===== config.mk =====
export PLATFORM = ihp-sg13g2
export DESIGN_NAME = seg7_digit_scan
export DESIGN_NICKNAME = d
export VERILOG_FILES = /design/src/rtl/seg7_digit_scan_pkg.sv /design/src/rtl/seg7_digit_scan_slot_timer.sv /design/src/rtl/seg7_digit_scan.sv
export SDC_FILE = /design/constraint.sdc
export NUM_CORES = 1
export LEC_CHECK = 0
export ABC_AREA = 0
export BUFFER_PORTS_ARGS = -buffer_cell sg13g2_buf_2
export CORE_ASPECT_RATIO = 0.7
export CORE_MARGIN = 35
export CORE_UTILIZATION = 25
export DETAILED_ROUTE_END_ITERATION = 12
export GPL_ROUTABILITY_DRIVEN = 0
export GPL_TIMING_DRIVEN = 0
export PLACE_DENSITY_LB_ADDON = 0.3
export SYNTH_ARGS = -nofsm -noshare
export SYNTH_HDL_FRONTEND = slang
export SYNTH_SLANG_ARGS = --single-unit

===== constraint.sdc =====
create_clock -name clk -period 1.74 [get_ports clk]
set_input_delay 0.174 -clock clk [delete_from_list [all_inputs] [get_ports clk]]
set_output_delay 0.174 -clock clk [all_outputs]
set_load 0.05 [all_outputs]

===== src/rtl/seg7_digit_scan_pkg.sv =====
// Shared definitions for the multiplexed 7-segment scan driver: default sizing,
// slot phase encoding and the anode "off" level.
package seg7_digit_scan_pkg;

    localparam int DEF_NUM_DIGITS = 4;
    localparam int DEF_DIV        = 50000;
    localparam int DEF_DEAD       = 16;
    localparam int DEF_LZB        = 1;

    // Common-anode display: a high anode line means the digit is dark.
    localparam logic ANODE_OFF = 1'b1;

    typedef enum logic {
        ST_DEAD = 1'b0,
        ST_ON   = 1'b1
    } slot_state_e;

endpackage


===== src/rtl/seg7_digit_scan_slot_timer.sv =====
// Slot timer: cnt counts clocks within a digit slot, idx selects the digit.
// Produces end-of-slot and end-of-frame strobes decoded from the current state.
module seg7_slot_timer #(
    parameter int DIV        = 8,
    parameter int NUM_DIGITS = 4,
    parameter int CW         = $clog2(DIV),
    parameter int IW         = (NUM_DIGITS > 1) ? $clog2(NUM_DIGITS) : 1
) (
    input  logic          clk,
    input  logic          rst_n,
    output logic [CW-1:0] cnt_o,
    output logic [IW-1:0] idx_o,
    output logic          slot_end_o,
    output logic          frame_end_o
);

    localparam logic [CW-1:0] CNT_LAST = CW'(DIV - 1);
    localparam logic [IW-1:0] IDX_LAST = IW'(NUM_DIGITS - 1);

    logic [CW-1:0] cnt_q, cnt_d;
    logic [IW-1:0] idx_q, idx_d;

    assign slot_end_o  = (cnt_q == CNT_LAST);
    assign frame_end_o = slot_end_o && (idx_q == IDX_LAST);
    assign cnt_o       = cnt_q;
    assign idx_o       = idx_q;

    always_comb begin
        cnt_d = cnt_q + 1'b1;
        idx_d = idx_q;
        if (slot_end_o) begin
            cnt_d = '0;
            idx_d = (idx_q == IDX_LAST) ? '0 : idx_q + 1'b1;
        end
    end

    always_ff @(posedge clk) begin
        if (!rst_n) begin
            cnt_q <= '0;
            idx_q <= '0;
        end else begin
            cnt_q <= cnt_d;
            idx_q <= idx_d;
        end
    end

endmodule


===== src/rtl/seg7_digit_scan.sv =====
// Multiplexed scan driver for a common-anode 7-segment display with
// frame-synchronous double-buffered value updates and leading-zero blanking.
module seg7_digit_scan
    import seg7_digit_scan_pkg::*;
#(
    parameter int NUM_DIGITS = DEF_NUM_DIGITS,
    parameter int DIV        = DEF_DIV,
    parameter int DEAD       = DEF_DEAD,
    parameter int LZB        = DEF_LZB
) (
    input  logic                    clk,
    input  logic                    rst_n,
    input  logic [4*NUM_DIGITS-1:0] value_in,
    input  logic                    load,
    output logic [3:0]              bcd,
    output logic [NUM_DIGITS-1:0]   an,
    output logic                    blank,
    output logic                    frame_start,
    output logic                    pending
);

    localparam int CW = $clog2(DIV);
    localparam int IW = (NUM_DIGITS > 1) ? $clog2(NUM_DIGITS) : 1;
    localparam logic [CW-1:0] DEAD_C = CW'(DEAD);

    logic [CW-1:0]           cnt;
    logic [IW-1:0]           idx;
    logic                    slotEnd;
    logic                    frameEnd;
    slot_state_e             slotState;
    logic [NUM_DIGITS-1:0]   lzbMask;
    logic                    allZero;

    logic [4*NUM_DIGITS-1:0] shadow_q, shadow_d;
    logic [4*NUM_DIGITS-1:0] active_q, active_d;
    logic                    pending_q, pending_d;
    logic [NUM_DIGITS-1:0]   an_q, an_d;
    logic [3:0]              bcd_q, bcd_d;
    logic                    blank_q, blank_d;
    logic                    frame_start_q, frame_start_d;
    logic                    slot_start_q;

    seg7_slot_timer #(
        .DIV        (DIV),
        .NUM_DIGITS (NUM_DIGITS),
        .CW         (CW),
        .IW         (IW)
    ) u_timer (
        .clk         (clk),
        .rst_n       (rst_n),
        .cnt_o       (cnt),
        .idx_o       (idx),
        .slot_end_o  (slotEnd),
        .frame_end_o (frameEnd)
    );

    // A digit is dark when it and every more significant nibble are zero.
    always_comb begin
        allZero = 1'b1;
        lzbMask = '0;
        for (int k = NUM_DIGITS - 1; k >= 0; k--) begin
            allZero = allZero && (active_q[4*k +: 4] == 4'h0);
            if (LZB != 0 && k != 0) begin
                lzbMask[k] = allZero;
            end
        end
    end

    // A load coinciding with the frame boundary bypasses the shadow copy.
    always_comb begin
        shadow_d  = shadow_q;
        active_d  = active_q;
        pending_d = pending_q;
        if (frameEnd) begin
            pending_d = 1'b0;
            if (load) begin
                active_d = value_in;
                shadow_d = value_in;
            end else if (pending_q) begin
                active_d = shadow_q;
            end
        end else if (load) begin
            shadow_d  = value_in;
            pending_d = 1'b1;
        end
    end

    always_comb begin
        slotState     = (cnt < DEAD_C) ? ST_DEAD : ST_ON;
        an_d          = {NUM_DIGITS{ANODE_OFF}};
        bcd_d         = bcd_q;
        frame_start_d = frameEnd;
        if (slotState == ST_ON && !lzbMask[idx]) begin
            an_d[idx] = ~ANODE_OFF;
        end
        if (slot_start_q) begin
            bcd_d = active_q[{idx, 2'b00} +: 4];
        end
        blank_d = &an_d;
    end

    // slot_start_q mirrors cnt==0, including the first slot after reset.
    always_ff @(posedge clk) begin
        if (!rst_n) begin
            shadow_q      <= '0;
            active_q      <= '0;
            pending_q     <= 1'b0;
            an_q          <= {NUM_DIGITS{ANODE_OFF}};
            bcd_q         <= 4'h0;
            blank_q       <= 1'b1;
            frame_start_q <= 1'b0;
            slot_start_q  <= 1'b1;
        end else begin
            shadow_q      <= shadow_d;
            active_q      <= active_d;
            pending_q     <= pending_d;
            an_q          <= an_d;
            bcd_q         <= bcd_d;
            blank_q       <= blank_d;
            frame_start_q <= frame_start_d;
            slot_start_q  <= slotEnd;
        end
    end

    assign an          = an_q;
    assign bcd         = bcd_q;
    assign blank       = blank_q;
    assign frame_start = frame_start_q;
    assign pending     = pending_q;

endmodule


==> results of run 1 <==
## routing by layer
layer   routed length [um]  part of all wire
Metal2                4420              0.45
Metal3                5380              0.54
Metal4                  80            0.0081
Metal5                   0                 0
## critical path, stage by stage (launching register included)
cell	delay [ns]
dfrbpq_1	0.22
nor4_1	0.34
nand2_2	0.17
nor3_2	0.17
buf_8	0.12
buf_1	0.21
mux2_1	0.21
## layout by cell type (no fill, tap or decap)
cell type  Yosys  layout
dfrbpq_1      62      62
tiehi          1      62
buf_1         12      27
buf_2          0      27
a21oi_1       24      24
nand2_1       23      23
nor2_1        23      23
and2_1        19      19
mux2_1        17      17
nand2b_1      16      16
buf_16         0      16
xnor2_1        9       9
inv_1          6       8
nor4_1         8       8
nand3_1        6       6
nand4_1        5       5
xor2_1         5       5
o21ai_1        4       4
mux4_1         4       4
nor2b_1        4       4
nor3_1         3       3
a21o_1         3       3
or4_1          3       3
buf_4          2       2
or3_1          2       2
buf_8          1       2
nand2_2        1       1
nor3_2         1       1
a221oi_1       1       1
nand3b_1       1       1
and4_1         1       1
## power by group through the flow
stage               clock [mW]  sequential [mW]  combinational [mW]
floorplan                    0             1.97              0.0515
global placement             0             1.97              0.0832
detailed placement           0             1.97              0.0900
CTS                       1.92             1.95              0.0904
global route              1.98             1.95               0.106
finish                    1.89             1.95              0.0906
## layout make-up
cell class	count	area, sq um
plain buffers	15	140
clock buffers	17	749
clock inverters	2	10.9
fillers	1298	13400
inverters	6	32.7
multi-input cells	183	2000
flip-flops and latches	62	3040
tie cells	62	450
repair buffers	42	354
## worst paths after layout
check / to / startpoint
max: active_q[10] / u_timer.cnt_o[11]
min reg2reg: shadow_q[11] / shadow_q[11]
max reg2reg: active_q[10] / u_timer.cnt_o[11]
min: shadow_q[13] / value_in[13]
## cell families after synthesis
| family | Yosys count | share of synthesized area |
|---|---|---|
| compound gates | 32 | 0.0587 |
| xor+xnor | 14 | 0.0389 |
| buf+inv | 21 | 0.0330 |
| flops | 62 | 0.582 |
| mux | 21 | 0.0883 |
| other cells | 1 | 0.00139 |
| simple gates | 116 | 0.198 |
## stage by stage
| stage | utilization | TNS, ns | power [mW] | cell area (sq um) |
|---|---|---|---|---|
| 2_1_floorplan | - | 0 | 2.02 | 5660 |
| 3_3_place_gp | 0.293 | 0 | 2.05 | 5910 |
| 3_5_place_dp | 0.297 | -0.379 | 2.06 | 6000 |
| 4_1_cts | 0.335 | 0 | 3.96 | 6760 |
| 5_1_grt | 0.336 | 0 | 4.04 | 6780 |
| 6_report | 0.336 | 0 | 3.93 | 6780 |
## timing repair
action / in CTS / in global routing
pin swaps: 1 / 1
setup buffers: 1 / 2
setup endpoints to repair: 8 / 8
endpoints found under the hold margin: 0 / 0
## registers in the layout, summed over array words and instances, names as in the netlist
| name | flops |
|---|---|
| blank | 1 |
| u_timer.cnt_o | 16 |
| u_timer.idx_o | 2 |
| shadow_q | 16 |
| frame_start | 1 |
| pending | 1 |
| an | 4 |
| slot_start_q | 1 |
| active_q | 16 |
| bcd | 4 |
==> metrics.csv, run 1 <==
stage,metric,value,unit
status,status,"complete, but fails checks",
status,failing checks,fanout limit,
pwr,Max VDD drop,0.00444,V
yosys,top post-synthesis cells by count,"62 x dfrbpq_1, 24 x a21oi_1, 23 x nand2_1, 23 x nor2_1, 19 x and2_1",
timing,max-fanout violation count,1,
yosys,cell with the most instances after synthesis,dfrbpq_1,
timing,Worst slew margin,0.860,
worst_setup_path,R2R setup slack,0.19,ns
cts,Num Clock Sinks,62,
cts,CTS Buffer Depth,2,
cts,clock insertion delay at the later pin of the skew report,0.30,ns
grt,pin count of the biggest net entering global routing,17,
grt,total congestion overflow,0,
floorplanning,Ports,30,
worst_setup_path,required time of the critical path,1.91,ns
route,drt first pass iters,4,
cts,"Clk pin slew, worst setup/hold paths",0.03,ns
timing,Worst Max-Slew Pin Slew,0.352,ns
grt,initial antenna violation count,0,
place,hpwl dp,7860,um
timing,Tcrit/Tclk final,0.893,
timing,Final Hold Fails,0,
place,pre-CTS WS,-0.0502,ns
place,PortBufs,27,
route,Routed Antenna Nets,0,
yosys,Synth Instances,267,
route,vias post-DR,2036,
timing,Hold Slack,0.0760,ns
route,number of DRC violations after detailed routing,0,
min_path,hold depth,3,
cts,# resized after CTS,0,
timing,clk_skew,0.00956,ns
grt,first-pass GRT wire length,15400,um
worst_setup_path,startpoint types,flop,
yosys,ys flop type,dfrbpq_1,
grt,number of global-route vias before repair,2334,
finish,share of layout cells above drive strength 1,0.126,
pwr,power density over the cells,580,nW/um^2
timing,Final Max Tran Viols,0,
grt,Metal3 GRT Util,0.0598,
route,drt initial violations,58,
cts,Post-CTS Hold Fix Bufs,0,
pwr,logic gate share of total power,0.023,
finish,area added between synthesis and finish,29.8,%
worst_setup_path,worst reg2reg path depth,6,
worst_setup_path,CP Class,reg -> reg,
pwr,Psw,0.579,mW
pwr,Leak,876,nW
grt,Total GRT Usage,0.0305,
cts,cts bufs inserted,17,
floorplanning,Starting Density,0.259,
finish,# diodes,0,
yosys,Syn Area/Cell,19.6,sq um
yosys,Synth warnings,1,
timing,unrepaired setup endpoints after global routing,no,
yosys,ranking of synthesized cells by area,"dfrbpq_1 58%, mux2_1 5.9%, a21oi_1 4.2%",
worst_setup_path,Critical Path AT,1.72,ns
finish,final std cells w/o fill,389,
floorplanning,row count,31,
cts,Root Buffer,buf_8,
yosys,Synth Register Bits,62,
timing,Max Fclk,643,MHz
yosys,top-area cell type share of the netlist area,0.582,
worst_setup_path,Critical Path Fanout Max,8,
grt,grt Metal2 use,0.0622,
job,Max-Cap Viols,0,
floorplanning,Die Area,46300,sq um
timing,post-route setup slack,0.186,ns
place,Placed Instances,367,
timing,endpoints failing setup,0,
route,WL final,9880,um
route,wire per inst,25.4,um
grt,grt Metal4 use,0,
yosys,Yosys top cell by area,dfrbpq_1,
yosys,mapped cell area,5220,sq um
floorplanning,die width,243,um
yosys,"Distinct cells, synth",29,
floorplanning,Die H,191,um
timing,fin crit period,1.55,ns
cts,htree depth,4,
worst_setup_path,crit path capture type,flop,
floorplanning,Tapcells,0,
pwr,switching part of the total power,0.147,
pwr,Int Pwr,3.35,mW
route,vias per cell,5.23,
cts,TritonCTS clock tree,built,
min_path,Hold WC Path Type,in -> reg,
pwr,Seq pwr share,0.497,
yosys,register area share after synthesis,0.582,
grt,gr busiest metal,Metal2,
floorplanning,core footprint,20200,sq um
pwr,Clk pwr share,0.480,
finish,nets,408,
No activity file was read; power rests on OpenSTA's default activity.
==> inputs of run 2 (changes only) <==
MAX_ROUTING_LAYER = Metal4   (was not set)
clock period = 1.48 ns   (was 1.74 ns; I/O delays follow)
==> metrics.csv, run 2 (same netlist as run 1, synthesis figures left out) <==
stage,metric,value,unit
status,status,"complete, but fails checks",
status,failing checks,fanout limit,
floorplanning,core footprint,20200,sq um
worst_setup_path,Crit-path slowest cell,dfrbpq_1,
timing,Final Hold Fails,0,
finish,area added between synthesis and finish,30.1,%
cts,cts bufs inserted,17,
finish,nets,407,
worst_setup_path,cell family with most CP delay,buffers and inverters,
route,wire per inst,25.5,um
grt,initial antenna violation count,0,
place,area post-placement,6000,sq um
cts,TritonCTS clock tree,built,
timing,unrepaired setup endpoints after global routing,no,
cts,Root Buffer,buf_8,
route,WL Metal4,44,um
timing,fin crit period,1.37,ns
place,hpwl dp,7860,um
worst_setup_path,Critical Path Fanout Max,8,
grt,Total GRT Usage,0.0424,
route,WL final,9880,um
cts,Post-CTS Hold Fix Bufs,0,
job,Max-Cap Viols,0,
timing,Final Max Tran Viols,0,
timing,post-route setup slack,0.114,ns
route,DR WL Metal3,5430,um
place,pre-CTS WS,-0.310,ns
finish,"Design Area, Final",6790,sq um
floorplanning,Starting Density,0.259,
cts,"Clk pin slew, worst setup/hold paths",0.03,ns
pwr,Max VDD drop,0.00532,V
grt,total congestion overflow,0,
cts,htree depth,4,
timing,Worst slew margin,0.864,
timing,clk_skew,0.00293,ns
worst_setup_path,CP Class,reg -> reg,
grt,pin count of the biggest net entering global routing,17,
cts,Num Clock Sinks,62,
finish,# diodes,0,
min_path,Hold WC Path Type,in -> reg,
timing,Hold Slack,0.0540,ns
route,Routed Antenna Nets,0,
route,drt first pass iters,4,
worst_setup_path,CP bufs+invs,4,
worst_setup_path,Critical Path Max Stage Delay,0.23,ns
route,vias post-DR,2042,
cts,clock insertion delay at the later pin of the skew report,0.29,ns
timing,Worst Max-Slew Pin Slew,0.341,ns
floorplanning,Die Area,46300,sq um
floorplanning,row count,31,
worst_setup_path,Critical Path AT,1.54,ns
grt,first-pass GRT wire length,15500,um
pwr,power density over the cells,680,nW/um^2
cts,CTS Buffer Depth,2,
timing,Max Fclk,732,MHz
worst_setup_path,required time of the critical path,1.65,ns
route,Metal2 wire length,4410,um
grt,number of global-route vias before repair,2346,
worst_setup_path,crit path capture type,flop,
timing,max-fanout violation count,1,
finish,share of layout cells above drive strength 1,0.137,
worst_setup_path,cell mode on critical path,buf_4,
floorplanning,Tapcells,0,
pwr,Leak,875,nW
timing,Tcrit/Tclk final,0.923,
worst_setup_path,CP cell instances,nand4_1 -> buf_4 -> or3_1 -> buf_4 -> nor3_2 -> buf_8 -> buf_4 -> mux2_1,
floorplanning,die width,243,um
route,number of DRC violations after detailed routing,0,
finish,most frequent cells in the layout,"62 x dfrbpq_1, 62 x tiehi, 29 x buf_2",
floorplanning,Ports,30,
floorplanning,Die H,191,um
worst_setup_path,startpoint types,flop,
route,vias per cell,5.26,
route,drt initial violations,56,
timing,endpoints failing setup,0,
place,PortBufs,27,
pwr,"Power, Total",4.62,mW
run 2: cell types whose count changed in the layout (fill, tap and decap cells not counted), sizes merged:
cell / before / now
buf: 74 / 73
run 2: what timing repair did:
item	CTS	global route
cloned	0	0
setup endpoints to repair	18	19
resized for setup	2	3
setup buffers	2	0
pin swaps	2	0
run 2: layer usage:
layer | GRT usage | vias to the layer above | share of wire
Metal5 | - | - | 0
Metal4 | 0 | 0 | 0.0045
Metal3 | 0.0608 | 9 | 0.55
Metal2 | 0.0616 | 891 | 0.45
Metal1 | - | 1142 | -
run 2: power breakdown:
| group | switching, mW | internal, mW |
|---|---|---|
| registers | 0.0114 | 2.29 |
| clock network | 0.599 | 1.62 |
| logic | 0.0688 | 0.0378 |
run 2: metrics by stage:
step                cells  utilization  TNS, ns
finish                388        0.336        0
global route          388        0.336        0
CTS                   388        0.336        0
detailed placement    367        0.297    -3.81
global placement      355        0.293   -0.519
floorplan             328            -        0
run 2: tightest hold or removal path, cell delays in order:
cell,delay (ns)
buf_2,0.06
nand2_1,0.04
a21oi_1,0.07
run 2: final cells by class:
cell class                      instances  area (sq um)
Clock buffer                           17           749
Inverter                                6          32.7
Fill cell                            1298         13400
Multi-Input combinational cell        183          2020
Sequential cell                        62          3040
Timing Repair Buffer                   41           357
Buffer                                 15           140
Clock inverter                          2          10.9
Tie cell                               62           450
run 2: worst paths after layout:
path | startpoint | slack [ns] | cells past startpoint | end
worst min register to register | shadow_q[11] | 0.31 | 2 | shadow_q[11]
worst max-delay path | u_timer.cnt_o[0] | 0.11 | 8 | active_q[10]
worst min-delay path | value_in[11] | 0.05 | 3 | shadow_q[11]
worst max register to register | u_timer.cnt_o[0] | 0.11 | 8 | active_q[10]
==> inputs of run 3 (changes only) <==
CORE_UTILIZATION = 45   (was 25)
==> metrics.csv, run 3 (same netlist as run 1, synthesis figures left out) <==
stage,metric,value,unit
finish,"commonest non-fill, non-tap cell in the layout",tiehi,
floorplanning,Die Area,31800,sq um
cts,CTS Buffer Depth,2,
worst_setup_path,CP Class,reg -> reg,
cts,htree depth,4,
timing,Worst Max-Slew Pin Slew,0.318,ns
floorplanning,core footprint,11200,sq um
route,WL final,9280,um
pwr,Leak,326,nW
worst_setup_path,crit path capture type,flop,
worst_setup_path,Critical Path AT,1.55,ns
route,Routed Antenna Nets,0,
job,Max-Cap Viols,0,
grt,first-pass GRT wire length,14700,um
worst_setup_path,required time of the critical path,1.69,ns
timing,endpoints failing setup,0,
finish,fillers,587,
cts,TritonCTS clock tree,built,
worst_setup_path,CP cell instances,nand4_1 -> buf_4 -> or3_1 -> buf_4 -> nor3_2 -> buf_8 -> buf_1 -> mux2_1,
cts,clock insertion delay at the later pin of the skew report,0.33,ns
grt,number of global-route vias before repair,2232,
timing,Final Max Tran Viols,0,
timing,unrepaired setup endpoints after global routing,no,
route,wire per inst,23.6,um
finish,most frequent cells in the layout,"62 x tiehi, 59 x dfrbpq_1, 28 x buf_1, 28 x buf_2, 24 x a21oi_1",
floorplanning,Tapcells,0,
finish,area added between synthesis and finish,24.4,%
status,status,"complete, but fails checks",
place,hpwl dp,7320,um
place,PortBufs,27,
timing,Max Fclk,746,MHz
route,vias post-DR,2059,
cts,"Clk pin slew, worst setup/hold paths",0.03,ns
cts,Root Buffer,buf_4,
floorplanning,Starting Density,0.467,
finish,"Design Area, Final",6490,sq um
place,area post-placement,6000,sq um
status,failing checks,fanout limit,
worst_setup_path,Critical Path Max Stage Delay,0.21,ns
timing,Final Hold Fails,0,
route,Metal2 wire length,4290,um
floorplanning,Ports,30,
floorplanning,row count,23,
floorplanning,die width,199,um
timing,setup_tns,0,ns
cts,Num Clock Sinks,62,
route,WL Metal4,153,um
route,vias per cell,5.24,
worst_setup_path,Critical Path Fanout Max,6,
pwr,power density over the cells,567,nW/um^2
route,drt first pass iters,4,
route,drt initial violations,93,
grt,Total GRT Usage,0.0566,
route,DR WL Metal3,4830,um
timing,clk_skew,0.00982,ns
floorplanning,Die H,160,um
finish,share of layout cells above drive strength 1,0.140,
route,number of DRC violations after detailed routing,0,
timing,max-fanout violation count,1,
timing,Worst slew margin,0.873,
worst_setup_path,Crit-path slowest cell,dfrbpq_2,
pwr,Max VDD drop,0.00608,V
finish,# diodes,0,
grt,initial antenna violation count,0,
grt,pin count of the biggest net entering global routing,17,
timing,Tcrit/Tclk final,0.906,
finish,nets,412,
timing,fin crit period,1.34,ns
worst_setup_path,cell mode on critical path,buf_4,
min_path,Hold WC Path Type,in -> reg,
worst_setup_path,startpoint types,flop,
grt,total congestion overflow,0,
cts,cts bufs inserted,17,
==> run 3: cell count changes in the layout (fill, tap and decap cells not counted) <==
cell,change
buf_1,+5
dlygate4sd3_1,+1
dfrbpq_2,+3
buf_8,+16
dfrbpq_1,-3
buf_16,-16
buf_2,-1
==> run 3: per-layer routing <==
metal / GRT usage / vias up / part of all wire
Metal1: - / 1153 / -
Metal2: 0.0849 / 877 / 0.46
Metal3: 0.0787 / 29 / 0.52
Metal4: 0.000543 / 0 / 0.016
Metal5: - / - / 0
==> run 3: cell type report <==
| class | instances | area (sq um) | area share |
|---|---|---|---|
| plain buffers | 15 | 140 | 0.0215 |
| flip-flops and latches | 62 | 3040 | 0.469 |
| tie cells | 62 | 450 | 0.0693 |
| repair buffers | 46 | 410 | 0.0631 |
| clock buffers | 17 | 392 | 0.0604 |
| multi-input cells | 183 | 2020 | 0.310 |
| clock inverters | 2 | 10.9 | 0.00168 |
| inverters | 6 | 32.7 | 0.00503 |
==> run 3: through the flow <==
step / power [mW] / instances / util / worst slack [ns] / hold WS [ns]
final: 3.68 / 393 / 0.581 / 0.139 / 0.0187
after global routing: 3.80 / 393 / 0.581 / 0.00663 / 0.00345
after CTS: 3.70 / 388 / 0.575 / 0.0294 / 0.0110
after detailed placement: 2.42 / 367 / 0.536 / -0.301 / 0.313
after global placement: 2.41 / 355 / 0.528 / -0.0185 / 0.306
after floorplan: 2.38 / 328 / - / 0.148 / 0.269
==> run 3: path summary, 6_finish.rpt <==
check,depth (start not counted),to,slack (ns),startpoint
max,8,active_q[6],0.14,u_timer.cnt_o[0]
min,3,shadow_q[13],0.02,value_in[13]
max reg2reg,8,active_q[6],0.14,u_timer.cnt_o[0]
min reg2reg,1,u_timer.cnt_o[0],0.29,u_timer.cnt_o[0]
==> run 3: worst max-delay path, delay by kind of cell (launching register included) <==
| kind | cells | cell delay [ns] |
|---|---|---|
| buffers and inverters | 4 | 0.41 |
| flip-flops | 1 | 0.21 |
| multiplexers | 1 | 0.17 |
| AND/OR/NAND/NOR | 3 | 0.43 |
==> run 3: timing repair <==
action                                 CTS  global route
endpoints found under the hold margin    0             1
hold buffers                             0             1
gates cloned                             0             0
setup buffers                            2             4
setup endpoints to repair               18            22
resized for setup                        2             6
pin swaps                                2             2
==> run 3: report_power, final <==
| group | switching (mW) | total (mW) | internal [mW] |
|---|---|---|---|
| Sequential | 0.0108 | 2.29 | 2.28 |
| Combinational | 0.0689 | 0.108 | 0.0389 |
| Clock | 0.464 | 1.28 | 0.817 |
| Total | 0.543 | 3.68 | 3.14 |
